`src/rtl/ebaz_led_ctrl.sv`:
```
// EBAZ board LED drive: GPIO passthrough, MII activity stretch, heartbeat or off.
// Optional PWM dimming with `define EBAZ_LED_PWM_EN (adds the pwm_duty input).

module ebaz_led_stretch #(
    parameter int STRETCH_MS = 50
) (
    input  logic clk,
    input  logic rst_n,
    input  logic sig,
    input  logic ms_tick,
    input  logic clr,
    output logic active
);
    logic       sig_q;
    logic [9:0] cnt;

    // Hold the count while the level is high so the stretch starts at the falling edge.
    always_ff @(posedge clk or negedge rst_n) begin
        if (!rst_n) begin
            sig_q <= 1'b0;
            cnt   <= '0;
        end else begin
            sig_q <= sig;
            if (clr)
                cnt <= '0;
            else if (sig && !sig_q)
                cnt <= 10'(STRETCH_MS);
            else if (ms_tick && !sig && cnt != '0)
                cnt <= cnt - 10'd1;
        end
    end

    assign active = ((cnt != '0) && !clr) || sig;
endmodule

module ebaz_led_ctrl #(
    parameter int CLK_HZ         = 25000000,
    parameter int STRETCH_MS     = 50,
    parameter int LED_ACTIVE_LOW = 0
) (
    input  logic       clk,
    input  logic       rst_n,
    input  logic [1:0] gpio_led,
    input  logic [1:0] gpio_mode,
    input  logic       mii_tx_en,
    input  logic       mii_rx_dv,
`ifdef EBAZ_LED_PWM_EN
    input  logic [7:0] pwm_duty,
`endif
    output logic       led_red,
    output logic       led_green
);
    localparam int   DIV = (CLK_HZ / 1000 > 0) ? CLK_HZ / 1000 : 1;
    localparam int   PW  = (DIV > 1) ? $clog2(DIV) : 1;
    localparam logic INV = (LED_ACTIVE_LOW != 0);

    typedef enum logic [1:0] {
        M_PASS  = 2'b00,
        M_ACT   = 2'b01,
        M_HEART = 2'b10,
        M_OFF   = 2'b11
    } mode_e;

`ifdef EBAZ_LED_PWM_EN
    localparam int SW = 14;
    logic [SW-1:0] async_in;
    assign async_in = {pwm_duty, mii_rx_dv, mii_tx_en, gpio_mode, gpio_led};
`else
    localparam int SW = 6;
    logic [SW-1:0] async_in;
    assign async_in = {mii_rx_dv, mii_tx_en, gpio_mode, gpio_led};
`endif

    logic [SW-1:0] sync1, sync2;

    always_ff @(posedge clk or negedge rst_n) begin
        if (!rst_n) begin
            sync1 <= '0;
            sync2 <= '0;
        end else begin
            sync1 <= async_in;
            sync2 <= sync1;
        end
    end

    logic [1:0] led_s;
    mode_e      mode_s, mode_q;
    logic       tx_s, rx_s;

    assign led_s  = sync2[1:0];
    assign mode_s = mode_e'(sync2[3:2]);
    assign tx_s   = sync2[4];
    assign rx_s   = sync2[5];

    // 1 ms prescaler, free running across mode changes.
    logic [PW-1:0] pre_cnt;
    logic          ms_tick;

    assign ms_tick = (pre_cnt == PW'(DIV - 1));

    always_ff @(posedge clk or negedge rst_n) begin
        if (!rst_n)
            pre_cnt <= '0;
        else if (ms_tick)
            pre_cnt <= '0;
        else
            pre_cnt <= pre_cnt + PW'(1);
    end

    logic mode_chg;
    assign mode_chg = (mode_s != mode_q);

    logic [9:0] hb_ms, hb_eff;
    logic       hb_on;

    always_ff @(posedge clk or negedge rst_n) begin
        if (!rst_n) begin
            mode_q <= M_PASS;
            hb_ms  <= '0;
        end else begin
            mode_q <= mode_s;
            if (mode_chg)
                hb_ms <= '0;
            else if (ms_tick)
                hb_ms <= (hb_ms == 10'd999) ? 10'd0 : hb_ms + 10'd1;
        end
    end

    // The output update on the detection edge already sees the cleared counters.
    assign hb_eff = mode_chg ? 10'd0 : hb_ms;
    assign hb_on  = (hb_eff < 10'd100) || (hb_eff >= 10'd200 && hb_eff < 10'd300);

    logic [1:0] act_sig, act_on;
    assign act_sig = {rx_s, tx_s};

    for (genvar ch = 0; ch < 2; ch++) begin : g_str
        ebaz_led_stretch #(.STRETCH_MS(STRETCH_MS)) u_str (
            .clk    (clk),
            .rst_n  (rst_n),
            .sig    (act_sig[ch]),
            .ms_tick(ms_tick),
            .clr    (mode_chg),
            .active (act_on[ch])
        );
    end

    logic pwm_on;
`ifdef EBAZ_LED_PWM_EN
    logic [7:0] pwm_cnt;

    always_ff @(posedge clk or negedge rst_n) begin
        if (!rst_n)
            pwm_cnt <= '0;
        else
            pwm_cnt <= pwm_cnt + 8'd1;
    end

    assign pwm_on = (pwm_cnt < sync2[13:6]);
`else
    assign pwm_on = 1'b1;
`endif

    logic red_on, green_on;

    always_comb begin
        red_on   = 1'b0;
        green_on = 1'b0;
        case (mode_s)
            M_PASS: begin
                red_on   = led_s[0];
                green_on = led_s[1];
            end
            M_ACT: begin
                red_on   = act_on[0];
                green_on = act_on[1];
            end
            M_HEART: green_on = hb_on;
            default: ;
        endcase
        red_on   = red_on & pwm_on;
        green_on = green_on & pwm_on;
    end

    always_ff @(posedge clk or negedge rst_n) begin
        if (!rst_n) begin
            led_red   <= INV;
            led_green <= INV;
        end else begin
            led_red   <= red_on ^ INV;
            led_green <= green_on ^ INV;
        end
    end
endmodule

```
`config.mk`:
```
export PLATFORM = ihp-sg13g2
export DESIGN_NAME = ebaz_led_ctrl
export DESIGN_NICKNAME = d
export VERILOG_FILES = /design/src/rtl/ebaz_led_ctrl.sv
export SDC_FILE = /design/constraint.sdc
export NUM_CORES = 1
export LEC_CHECK = 0
export BUFFER_PORTS_ARGS = -buffer_cell sg13g2_buf_2
export CORE_MARGIN = 20
export CORE_UTILIZATION = 65
export CTS_BUF_LIST = sg13g2_buf_4 sg13g2_buf_8 sg13g2_buf_16
export CTS_CLUSTER_SIZE = 7
export DETAILED_ROUTE_END_ITERATION = 8
export PLACE_DENSITY = 0.87
export SLEW_MARGIN = 20
export SYNTH_ARGS = -nofsm -noshare
export SYNTH_HDL_FRONTEND = slang
export SYNTH_HIERARCHICAL = 1
export SYNTH_SLANG_ARGS = --single-unit
```
`constraint.sdc`:
```
create_clock -name clk -period 4.9 [get_ports clk]
set_clock_uncertainty 0.1 [all_clocks]
set_input_delay 0.245 -clock clk [delete_from_list [all_inputs] [get_ports clk]]
set_output_delay 0.245 -clock clk [all_outputs]
set_load 0.02 [all_outputs]
```
# Word-level counts from Yosys, hierarchy flattened
# Index checks and enable logic that the tools add are counted.
[op_classes]
addsub = 4
n_mul = 0
n_div = 0
order_cmp = 3
n_eq_ne = 5
n_shift = 0
mux = 13
bitwise_logic = 0
n_reduce_logical = 23
[op_table]
columns = ["cell", "n"]
rows = [
  ["10-bit 2-to-1 mux", 10],
  ["10-bit nonzero test", 2],
  ["10-bit by 1-bit subtractor with 10-bit output (second input constant)", 2],
  ["15-bit by 1-bit adder with 15-bit output (second input constant)", 1],
  ["15-bit equality test (second input constant)", 1],
  ["15-bit 2-to-1 mux", 1],
  ["10-bit by 1-bit adder with 10-bit output (second input constant)", 1],
  ["10-bit equality test (second input constant)", 1],
  ["10-bit by 8-bit greater-or-equal comparator with 1-bit output (second input constant)", 1],
  ["10-bit by 7-bit < comparator with 1-bit output (second input constant)", 1],
  ["10-bit by 9-bit < comparator with 1-bit output (second input constant)", 1],
  ["1-bit logical AND", 9],
  ["3-bit nonzero test", 2],
  ["1-bit logical NOT", 5],
  ["1-bit logical OR", 3],
  ["1-bit case mux with 3 select lines", 1],
  ["2-bit by 1-bit equality test with 1-bit output (second input constant)", 1],
  ["2-bit equality test (second input constant)", 1],
  ["2-bit logical NOT", 1],
  ["2-bit inequality test", 1],
  ["1-bit case mux with 2 select lines", 1],
  ["2-bit nonzero test", 1],
]
[word_totals]
ff_bits = 63
latch_bits = 0
mem_bits_rw = 0
romBits = 0
out_inout_bits = 2
elab_cells = 59
mem_count = 0

# Depth between registers and ports, before layout
# Gate-level depths: netlist of the first run.
[logic_depth]
ltp_word = 6
ltp_mapped = 8
mapped_depth_nobuf = 8

# By module
# Netlist of the first run, hierarchy kept.
[modules_own_cells]
columns = ["module", "n_inst", "cells_per_inst", "area_each_um2"]
rows = [
  ["ebaz_led_ctrl", 1, 157, 3184.2],
  ["ebaz_led_stretch", 2, 65, 1050.5],
]

# Worst setup path before layout of the first run
# OpenSTA, ideal clock, no wires.
[synth_path]
path_type = "register to register"
from = "register pre_cnt[0]"
to = "register g_str[0].u_str.cnt[7]"
setup_ps = 125
arrival_time_ps = 1439
setup_slack_ps = 3236
stages_incl_launch_ff = 9
n_path_buf = 0
period_less_slack_ps = 1664
cell_sequence = "dfrbpq_1 > nand3_1 > nor4_2 > nand2_2 > inv_2 > nor2b_2 > nand4_1 > or4_1 > a21oi_1"
[synth_between]
elab_chain_len = 4
[synth_lines]
columns = ["item", "line", "rtl"]
rows = [
  ["from (decl)", "96", "logic [PW-1:0] pre_cnt;"],
  ["from (signal assigned)", "107", "pre_cnt <= pre_cnt + PW'(1);"],
  ["15-bit equality test", "99", "assign ms_tick = (pre_cnt == PW'(DIV - 1));"],
  ["named net ms_tick", "97", "logic ms_tick;"],
  ["1-bit logical AND (2 in series)", "28", "else if (ms_tick && !sig && cnt != '0)"],
  ["3-bit nonzero test (no source line)", "--", ""],
  ["to (signal assigned)", "27", "cnt <= 10'(STRETCH_MS);"],
  ["to (signal assigned)", "29", "cnt <= cnt - 10'd1;"],
  ["to (decl)", "15", "logic [9:0] cnt;"],
]
# The timed path passes the listed nets, and every way through them passes these cells.
# A chain may end at the register's enable or synchronous reset.

# Worst setup path after layout of the first run
# Same ends and word-level chain as after synthesis.

==> results of run 1 <==
[worst min-delay path by stage]
stage                           to  slack [ns]  cells past startpoint
final                     sync2[2]        0.09                      0
after global routing      sync2[1]         0.1                      0
after CTS                 sync2[2]        0.09                      0
after detailed placement  sync2[1]        0.08                      0
after global placement    sync2[0]        0.08                      0
after floorplan           sync2[0]        0.08                      0
[power by group through the flow]
| stage | Combinational (mW) | Sequential, mW | Clock, mW |
|---|---|---|---|
| finish | 0.0329 | 0.702 | 0.674 |
| detailed placement | 0.0290 | 0.709 | 0 |
| CTS | 0.0328 | 0.702 | 0.681 |
| global placement | 0.0282 | 0.708 | 0 |
| floorplan | 0.0137 | 0.709 | 0 |
| global route | 0.0368 | 0.702 | 0.700 |
[layout make-up]
type                       count  area (um2)
sequential                    63        3090
inverter                      16        88.9
fill                         265        1510
clock inverter                 1        5.44
multi-input combinational    204        2070
timing repair buffer          30         298
clock buffer                  17         740
[placed cells by master (no fill, tap or decap), types with 3 or more instances in the layout]
cell	instances
a21oi_1	28
xor2_1	9
buf_16	16
nand2b_1	8
nor3_1	10
dlygate4sd3_1	7
mux2_1	3
nand2_1	22
a221oi_1	3
nor4_2	5
o21ai_1	22
nor2_1	25
buf_1	14
or2_1	14
nand3b_1	3
nor2_2	4
inv_1	16
dfrbpq_1	63
xnor2_1	10
buf_2	9
nand4_1	7
nand3_1	11
or4_1	7
nor4_1	3
[state kept, by name (all words and copies together), names as in the netlist]
signal,flops
g_str.u_str/cnt,20
pre_cnt,15
hb_ms,10
sync1,6
sync2,6
g_str.u_str/sig_q,2
mode_q,2
led_green,1
led_red,1
[critical path, stage by stage (launching register included)]
cell and delay, ns:
dfrbpq_1 0.23, nand3_1 0.22, nor4_2 0.26, nand2_2 0.13, inv_2 0.12, nor2b_2 0.15
nand4_1 0.30, or4_1 0.23, a21oi_1 0.07
[routing by layer]
layer / vias up / wire (um)
Metal4: 0 / 285
Metal5: - / 0
Metal3: 62 / 3220
Metal1: 1136 / -
Metal2: 1021 / 4470
[kinds of logic after synthesis]
logic type,count (synthesis),share of synthesized area (%)
simple gates,126,22.9
buf+inv,20,2.37
mux,3,1.03
compound gates,56,10.1
xor+xnor,19,5.22
flops,63,58.4
[through the flow]
step,hold WS (ns),total power [mW]
floorplan,0.0836,0.722
global placement,0.0840,0.737
detailed placement,0.0842,0.738
CTS,0.0916,1.42
finish,0.0940,1.41
global route,0.0950,1.44
==> summary.txt, run 1 <==
Setup path
  – Worst Setup End Kind: flop
  – Setup crit start kind: flop
  – Reg2Reg Setup Slack: 2.95 ns
  – CP arrival: 2.18 ns
  – Reg2reg path depth: 8
  – Worst Path Required: 5.13 ns
  – WS Path Type: flop to flop
  – Worst r2r dst: g_str[0].u_str/cnt[7]
  – Worst R2R Start: pre_cnt[0]
  – CP Max Fanout: 8
  – CP startpoint: pre_cnt[0]
  – Setup crit end: g_str[0].u_str/cnt[7]

Place
  – Area after DPL: 0.00543 mm2
  – Place WS: 2.97 ns
  – Dpl cells: 306
  – Placer Congestion: 0.500
  – Buffers added on ports: 9
  – DP HPWL: 5380 um

Detailed routing
  – Vias: 2219
  – Post-DRT Antenna Nets: 0
  – Routed vias/inst: 6.70
  – DR iter-0 viols: 145
  – Routed len/inst: 24.1 um
  – Residual DRC count: 0
  – Routed wire length: 7980 um
  – DRT Pass-1 Iters: 4

Logic synthesis
  – Synth warnings: 5
  – Post-synthesis sequential area ratio: 58.4%
  – Mapped cell area: 0.00529 mm2
  – Synth cell count leaders: 63 x dfrbpq_1, 28 x a21oi_1, 25 x nor2_1, 22 x nand2_1, 22 x o21ai_1
  – Post-synth cell types: 29
  – Top cell type's share of synthesized area: 58.4%
  – Most instantiated library cell after synthesis: dfrbpq_1
  – Cells after synthesis: 287
  – Number of synthesized register bits: 63
  – Top cells by area, synth: dfrbpq_1 58%, a21oi_1 4.8%, o21ai_1 3.8%
  – Average size of a mapped cell: 18.4 um2
  – Top_reg_cell synth: dfrbpq_1
  – Syn nets: 295
  – Cell accounting for the most synthesized area: dfrbpq_1

Layout
  – Layout cell share with drive strength beyond 1: 11.8%
  – Final Non-Filler Cells: 331
  – Layout area overhead: 19.1%
  – Post-route cell area: 0.00629 mm2
  – # diodes: 0
  – Core Util, Final: 80.6%
  – Final nets: 340

Clocking
  – Cts repair resizes: 0
  – Cts bufs inserted: 17
  – Skew-Pair Late Insertion Delay: 0.45 ns
  – Clock buffer depth: 2
  – H-tree depth: 4
  – Postcts setup bufs: 0
  – Hold_buf cts: 7
  – CTS tree: built
  – Clock net sink count: 63
  – Worst-path clk slew: 0.03 ns
  – Root cell of the clock tree: buf_4

Run status
  – Failing checks: fanout limit
  – Status: finished with violations

STA
  – Max Transition Viols Final: 0
  – Setup TNS: 0 ns
  – Slew margin rel.: 77.0%
  – Worst slew pin tran: 0.576 ns
  – Number of failing hold endpoints at the final stage: 0
  – Final period utilization: 39.8%
  – Fin crit period: 1.95 ns
  – Top achievable clock speed: 0.513 GHz
  – Pins over their fanout limit: 1
  – Final setup vio count: 0
  – RSZ-0062 raised after global routing: no
  – Final worst slack: 2.95 ns

Floorplan
  – Die Ht: 130 um
  – Width of the die: 130 um
  – Initial Util: 67.7%
  – Core area: 0.00780 mm2
  – Die area: 0.0169 mm2
  – Num rows: 23
  – Ports: 10
  – Well tap count: 0

Global routing
  – GR Util Metal4: 0%
  – First-pass GRT wire length: 13400 um
  – Antenna violations before repair: 0
  – Most Used Layer, Global Route: Metal2
  – Metal3 GRT Util: 9.64%
  – Pin count of the biggest net entering global routing: 17
  – Metal2 GRT Util: 19.4%
  – Gr usage total: 6.93%
  – Grt total ovfl: 0
  – Number of global-route vias before repair: 2267

Min path
  – Hold_sp: sync1[2]
  – Worst hold path type: flop to flop

Power
  – Pwr dens: 224 mW/mm2
  – Leakage: 149 nW
  – P_sw: 0.199 mW
  – Combinational power share: 2.3%
  – Pint: 1.21 mW
  – Clock share of power: 47.8%
  – Switching Share: 14.1%
  – Sequential share of power: 49.8%
  – Maximum vdd drop: 2180 uV

Job
  – Max-cap violations: 0
Power figures use the tool's default switching activity.
==> run 2, diff against run 1 <==
- CORE_UTILIZATION: 65 -> 60
- PLACE_DENSITY: 0.87 -> 0.81
- clock period: 4.9 -> 1.85 ns (I/O delays scaled with it)
==> summary.txt, run 2 (same netlist as run 1, synthesis figures left out) <==
Detailed routing
  – Residual DRC count: 0 (unchanged)
  – Vias: 2204 (-0.68%)
  – Routed len/inst: 23.5 um (-2.5%)
  – Post-DRT Antenna Nets: 0 (unchanged)
  – Routed wire length: 8180 um (+2.5%)
  – Routed vias/inst: 6.33 (-5.5%)
  – DR iter-0 viols: 122 (-16%)
  – DRT Pass-1 Iters: 4 (unchanged)

Global routing
  – Number of global-route vias before repair: 2263 (-0.18%)
  – Pin count of the biggest net entering global routing: 17 (unchanged)
  – First-pass GRT wire length: 13600 um (+1.6%)
  – Antenna violations before repair: 0 (unchanged)
  – Gr usage total: 6.88% (-0.048 points)
  – Grt total ovfl: 0 (unchanged)

STA
  – Top achievable clock speed: 0.600 GHz (+17%)
  – Max Transition Viols Final: 0 (unchanged)
  – Worst slew pin tran: 0.326 ns (-0.250 ns)
  – Number of failing hold endpoints at the final stage: 0 (unchanged)
  – Final setup vio count: 0 (unchanged)
  – Slew margin rel.: 87.0% (+10 points)
  – Pins over their fanout limit: 1 (unchanged)
  – Final period utilization: 90.0% (+50 points)
  – Fin crit period: 1.67 ns (-0.284 ns)

Layout
  – Layout cell share with drive strength beyond 1: 11.5% (-0.29 points)
  – Fillcell total: 323 (+22%)
  – Sequential Area: 0.00309 mm2 (unchanged)
  – # diodes: 0 (unchanged)
  – Most common cell after layout, fill and taps aside: dfrbpq_1
  – Final nets: 357 (+5.0%)
  – Final Non-Filler Cells: 348 (+5.1%)
  – Max reg flops: 20 (unchanged)
  – Layout area overhead: 22.6%
  – Commonest non-fill, non-tap cells in the layout: 63 x dfrbpq_1, 28 x a21oi_1, 25 x nor2_1, 24 x buf_1
  – Most flop-heavy register: g_str.u_str/cnt
  – Core Util, Final: 76.3% (-4.4 points)
  – Largest regs: g_str.u_str/cnt: 20 flops, pre_cnt: 15 flops, hb_ms: 10 flops
  – Multi-input gate area: 0.00207 mm2 (unchanged)

Floorplan
  – Width of the die: 134 um (+2.8%)
  – Die area: 0.0179 mm2 (+5.7%)
  – Initial Util: 62.2% (-5.5 points)
  – Die Ht: 134 um (+2.8%)
  – Ports: 10 (unchanged)
  – Num rows: 24 (+4.3%)
  – Well tap count: 0 (unchanged)
  – Core area: 0.00849 mm2 (+8.8%)

Job
  – Max-cap violations: 0 (unchanged)

Setup path
  – Worst Setup End Kind: flop
  – WS Path Type: flop to flop
  – Crit-path slowest cell: dfrbpq_1
  – Worst Path Required: 2.08 ns (-3.05 ns)
  – Setup crit start kind: flop
  – CP arrival: 1.89 ns (-0.29 ns)
  – Critical Path Max Stage Delay: 0.23 ns (-0.07 ns)
  – CP Max Fanout: 8 (unchanged)
  – Crit-path cells: nand3_1 > nor4_2 > nand2_2 > inv_2 > nor2b_2 > nand4_1 > buf_1 > or4_1 > a21oi_1

Power
  – Pwr dens: 578 mW/mm2 (+160%)
  – Maximum vdd drop: 7860 uV (+260%)
  – Leakage: 180 nW (+21%)

Run status
  – Status: finished with violations
  – Failing checks: fanout limit

Place
  – DP HPWL: 5250 um (-2.5%)
  – Dpl cells: 309 (+0.98%)
  – Placer Congestion: 0.474 (-5.1%)
  – Buffers added on ports: 9 (unchanged)

Clocking
  – Clock buffer depth: 2 (unchanged)
  – H-tree depth: 4 (unchanged)
  – Cts repair resizes: 0 (unchanged)
  – CTS tree: built
  – Root cell of the clock tree: buf_4
  – Clock net sink count: 63 (unchanged)
  – Worst-path clk slew: 0.03 ns (about the same)
  – Skew-Pair Late Insertion Delay: 0.45 ns (about the same)
  – Cts bufs inserted: 17 (unchanged)

Min path
  – Worst hold path type: flop to flop
[run 2: cell types whose count changed in the layout (fill, tap and decap cells not counted), sizes merged]
cell,change
buf,+11
dlygate4sd3,+6
[run 2: final cells by class]
| type | count | area share, % |
|---|---|---|
| Clock buffer | 17 | 11.4 |
| Inverter | 16 | 1.37 |
| Sequential cell | 63 | 47.6 |
| Timing Repair Buffer | 47 | 7.45 |
| Clock inverter | 1 | 0.0840 |
| Multi-Input combinational cell | 204 | 32.0 |
[run 2: per-layer routing]
layer,wire (um),share of wire (%),global-route usage (%),up-vias
Metal2,4640,57,18.8,981
Metal1,-,-,-,1174
Metal5,0,0,0,-
Metal4,299,3.7,0.0803,0
Metal3,3240,40,9.87,49
[run 2: critical path: cells and delay by family, from the launching register on]
| family | cells | cell delay, ns |
|---|---|---|
| AND/OR/NAND/NOR | 6 | 0.90 |
| flip-flops | 1 | 0.23 |
| buffers and inverters | 2 | 0.23 |
| AO/OA/AOI/OAI | 1 | 0.07 |
[run 2: timing repair]
item,4_1_cts,5_1_grt
hold buffers,13,0
hold endpoints to repair,15,0
setup buffers,0,8
setup endpoints to repair,0,11
[run 2: power by group]
part,internal [mW],total (mW),switching (mW)
logic,0.0396,0.0943,0.0547
registers,1.85,1.86,0.00992
clock network,1.32,1.79,0.471
[run 2: worst paths after layout]
path / slack, ns / from / cells past startpoint / endpoint
max: 0.18 / pre_cnt[0] / 9 / g_str[1].u_str/cnt[7]
min: 0.09 / sync1[3] / 0 / sync2[3]
max reg2reg: 0.18 / pre_cnt[0] / 9 / g_str[1].u_str/cnt[7]
min reg2reg: 0.09 / sync1[3] / 0 / sync2[3]
max in group asynchronous: 1.02 / rst_n / 4 / g_str[1].u_str/cnt[6]
min in group asynchronous: 0.15 / rst_n / 2 / g_str[0].u_str/cnt[7]
[run 2: metrics by stage]
step                power (mW)  setup slack, ns  setup TNS [ns]  instance area (um2)  hold slack, ns
global route              3.84          -0.0169         -0.0479                 6480          0.0994
detailed placement        1.95           0.0412               0                 5450          0.0841
global placement          1.95            0.143               0                 5450          0.0830
finish                    3.74            0.184               0                 6480          0.0945
CTS                       3.76           0.0202               0                 6410          0.0929
floorplan                 1.91            0.186               0                 5290          0.0247
==> run 3, diff against run 2 <==
- clock period: 1.85 -> 1.65 ns (I/O delays scaled with it)
==> summary.txt, run 3 (same netlist as run 1, synthesis figures left out) <==
Global routing
  – Grt total ovfl: 0 (unchanged)
  – Number of global-route vias before repair: 2285 (+0.97%)
  – Pin count of the biggest net entering global routing: 17 (unchanged)
  – Gr usage total: 7.24% (+0.36 points)
  – First-pass GRT wire length: 14200 um (+4.5%)
  – Antenna violations before repair: 0 (unchanged)

Detailed routing
  – Post-DRT Antenna Nets: 0 (unchanged)
  – Routed len/inst: 25.0 um (+6.5%)
  – Residual DRC count: 0 (unchanged)
  – DR iter-0 viols: 164 (+34%)
  – Routed vias/inst: 6.67 (+5.3%)
  – Vias: 2360 (+7.1%)
  – Routed wire length: 8860 um (+8.3%)
  – DRT Pass-1 Iters: 4 (unchanged)

Min path
  – Worst hold path type: flop to flop

STA
  – Max Transition Viols Final: 0 (unchanged)
  – Worst slew pin tran: 0.331 ns (+0.00490 ns)
  – Slew margin rel.: 86.8% (-0.20 points)
  – Final setup vio count: 1 (+1)
  – Setup TNS: -0.00290 ns (-0.00290 ns)
  – Final hold slack: 0.0945 ns (-0.00000390 ns)
  – Top achievable clock speed: 0.605 GHz (+0.77%)
  – Fin crit period: 1.65 ns (-0.0127 ns)
  – Pins over their fanout limit: 1 (unchanged)
  – Number of failing hold endpoints at the final stage: 0 (unchanged)
  – Final period utilization: 100% (+10 points)
  – Final worst slack: -0.00290 ns (-0.187 ns)

Floorplan
  – Die Ht: 134 um (unchanged)
  – Ports: 10 (unchanged)
  – Num rows: 24 (unchanged)
  – Die area: 0.0179 mm2 (unchanged)
  – Core area: 0.00849 mm2 (unchanged)
  – Well tap count: 0 (unchanged)
  – Width of the die: 134 um (unchanged)
  – Initial Util: 62.2% (unchanged)

Layout
  – Sequential Area: 0.00309 mm2 (+0.12%)
  – Core Util, Final: 77.0% (+0.73 points)
  – Most flop-heavy register: g_str.u_str/cnt
  – # diodes: 0 (unchanged)
  – Final Non-Filler Cells: 354 (+1.7%)
  – Max reg flops: 20 (unchanged)
  – Layout area overhead: 23.7%
  – Final nets: 363 (+1.7%)
  – Largest regs: g_str.u_str/cnt: 20 flops, pre_cnt: 15 flops, hb_ms: 10 flops
  – Commonest non-fill, non-tap cells in the layout: 61 x dfrbpq_1, 28 x a21oi_1, 26 x buf_1, 25 x nor2_1, 22 x o21ai_1
  – Fillcell total: 323 (unchanged)
  – Most common cell after layout, fill and taps aside: dfrbpq_1
  – Layout cell share with drive strength beyond 1: 13.3% (+1.8 points)
  – Multi-input gate area: 0.00208 mm2 (+0.18%)
  – Post-route cell area: 0.00654 mm2 (+0.95%)

Clocking
  – Skew-Pair Late Insertion Delay: 0.46 ns (about the same)
  – Clock net sink count: 63 (unchanged)
  – CTS tree: built
  – Root cell of the clock tree: buf_4
  – Worst-path clk slew: 0.03 ns (about the same)
  – H-tree depth: 4 (unchanged)
  – Cts bufs inserted: 17 (unchanged)
  – Clock buffer depth: 2 (unchanged)

Setup path
  – WS Path Type: flop to flop
  – CP arrival: 1.88 ns (about the same)
  – CP Max Fanout: 7 (-1)
  – Worst Setup End Kind: flop
  – Worst Path Required: 1.88 ns (-0.20 ns)
  – Setup crit start kind: flop

Place
  – Place WS: 0.0954 ns (+0.0543 ns)
  – Area after DPL: 0.00552 mm2 (+1.3%)
  – Placer Congestion: 0.480 (+1.3%)
  – DP HPWL: 5380 um (+2.5%)
  – Dpl cells: 318 (+2.9%)
  – Buffers added on ports: 9 (unchanged)

Power
  – Switching Share: 14.7% (+0.39 points)
  – P_sw: 0.621 mW (+16%)
  – Maximum vdd drop: 4480 uV (-43%)
  – Combinational power share: 2.6% (about the same)
  – Pint: 3.60 mW (+12%)
  – Pwr dens: 646 mW/mm2 (+12%)
  – Sequential share of power: 49.4% (-0.2 points)
  – Clock share of power: 48.0% (+0.2 points)
  – Pwr Total: 4.22 mW (+13%)
  – Leakage: 177 nW (-1.7%)

Run status
  – Status: finished with violations
  – Failing checks: fanout limit, setup timing

Job
  – Max-cap violations: 0 (unchanged)
-- run 3: cell types whose count changed in the layout (fill, tap and decap cells not counted) --
cell	before	now
inv_4	0	1
buf_1	24	26
dfrbpq_2	0	2
nand2_1	22	21
nand2_2	1	2
inv_2	1	0
buf_2	9	13
dfrbpq_1	63	61
-- run 3: final cells by class --
| cell class | count | share of cell area [%] |
|---|---|---|
| clock inverter | 1 | 0.0832 |
| timing repair buffer | 53 | 8.16 |
| sequential | 63 | 47.3 |
| clock buffer | 17 | 11.3 |
| inverter | 16 | 1.42 |
| multi-input combinational | 204 | 31.8 |
-- run 3: layer usage --
metal / GRT usage [%] / up-vias / routed length, um
Metal4: 0.214 / 2 / 262
Metal2: 19.7 / 1115 / 5110
Metal5: 0 / - / 2
Metal3: 10.3 / 64 / 3490
Metal1: - / 1179 / -
-- run 3: repair_timing --
| item | 4_1_cts | 5_1_grt |
|---|---|---|
| hold buffers | 13 | 0 |
| setup buffers | 0 | 5 |
| hold endpoints to repair | 19 | 0 |
| endpoints found under the setup margin | 0 | 11 |
| resized for setup | 0 | 5 |
-- run 3: worst paths after layout --
path | start | end | slack, ns | cells past startpoint
setup / recovery | pre_cnt[3] | g_str[0].u_str/cnt[7] | -0.003 | 9
hold / removal | sync1[1] | sync2[1] | 0.09 | 0
setup reg to reg | pre_cnt[3] | g_str[0].u_str/cnt[7] | -0.003 | 9
hold reg to reg | sync1[1] | sync2[1] | 0.09 | 0
max in group asynchronous | rst_n | g_str[0].u_str/cnt[2] | 0.82 | 4
min in group asynchronous | rst_n | pre_cnt[9] | 0.14 | 2
-- run 3: power by group through the flow --
stage | logic [mW] | clock network, mW | registers, mW
finish | 0.108 | 2.03 | 2.09
global route | 0.119 | 2.11 | 2.09
CTS | 0.107 | 2.04 | 2.08
detailed placement | 0.0878 | 0 | 2.10
global placement | 0.0857 | 0 | 2.10
floorplan | 0.0407 | 0 | 2.10
-- run 3: worst max-delay path: stages, from the launching register on --
cell	delay, ns
dfrbpq_1	0.22
or2_1	0.15
nor4_2	0.19
nand2_2	0.11
inv_4	0.06
nor2b_2	0.12
nand4_1	0.20
buf_2	0.14
or4_1	0.16
a21oi_1	0.07
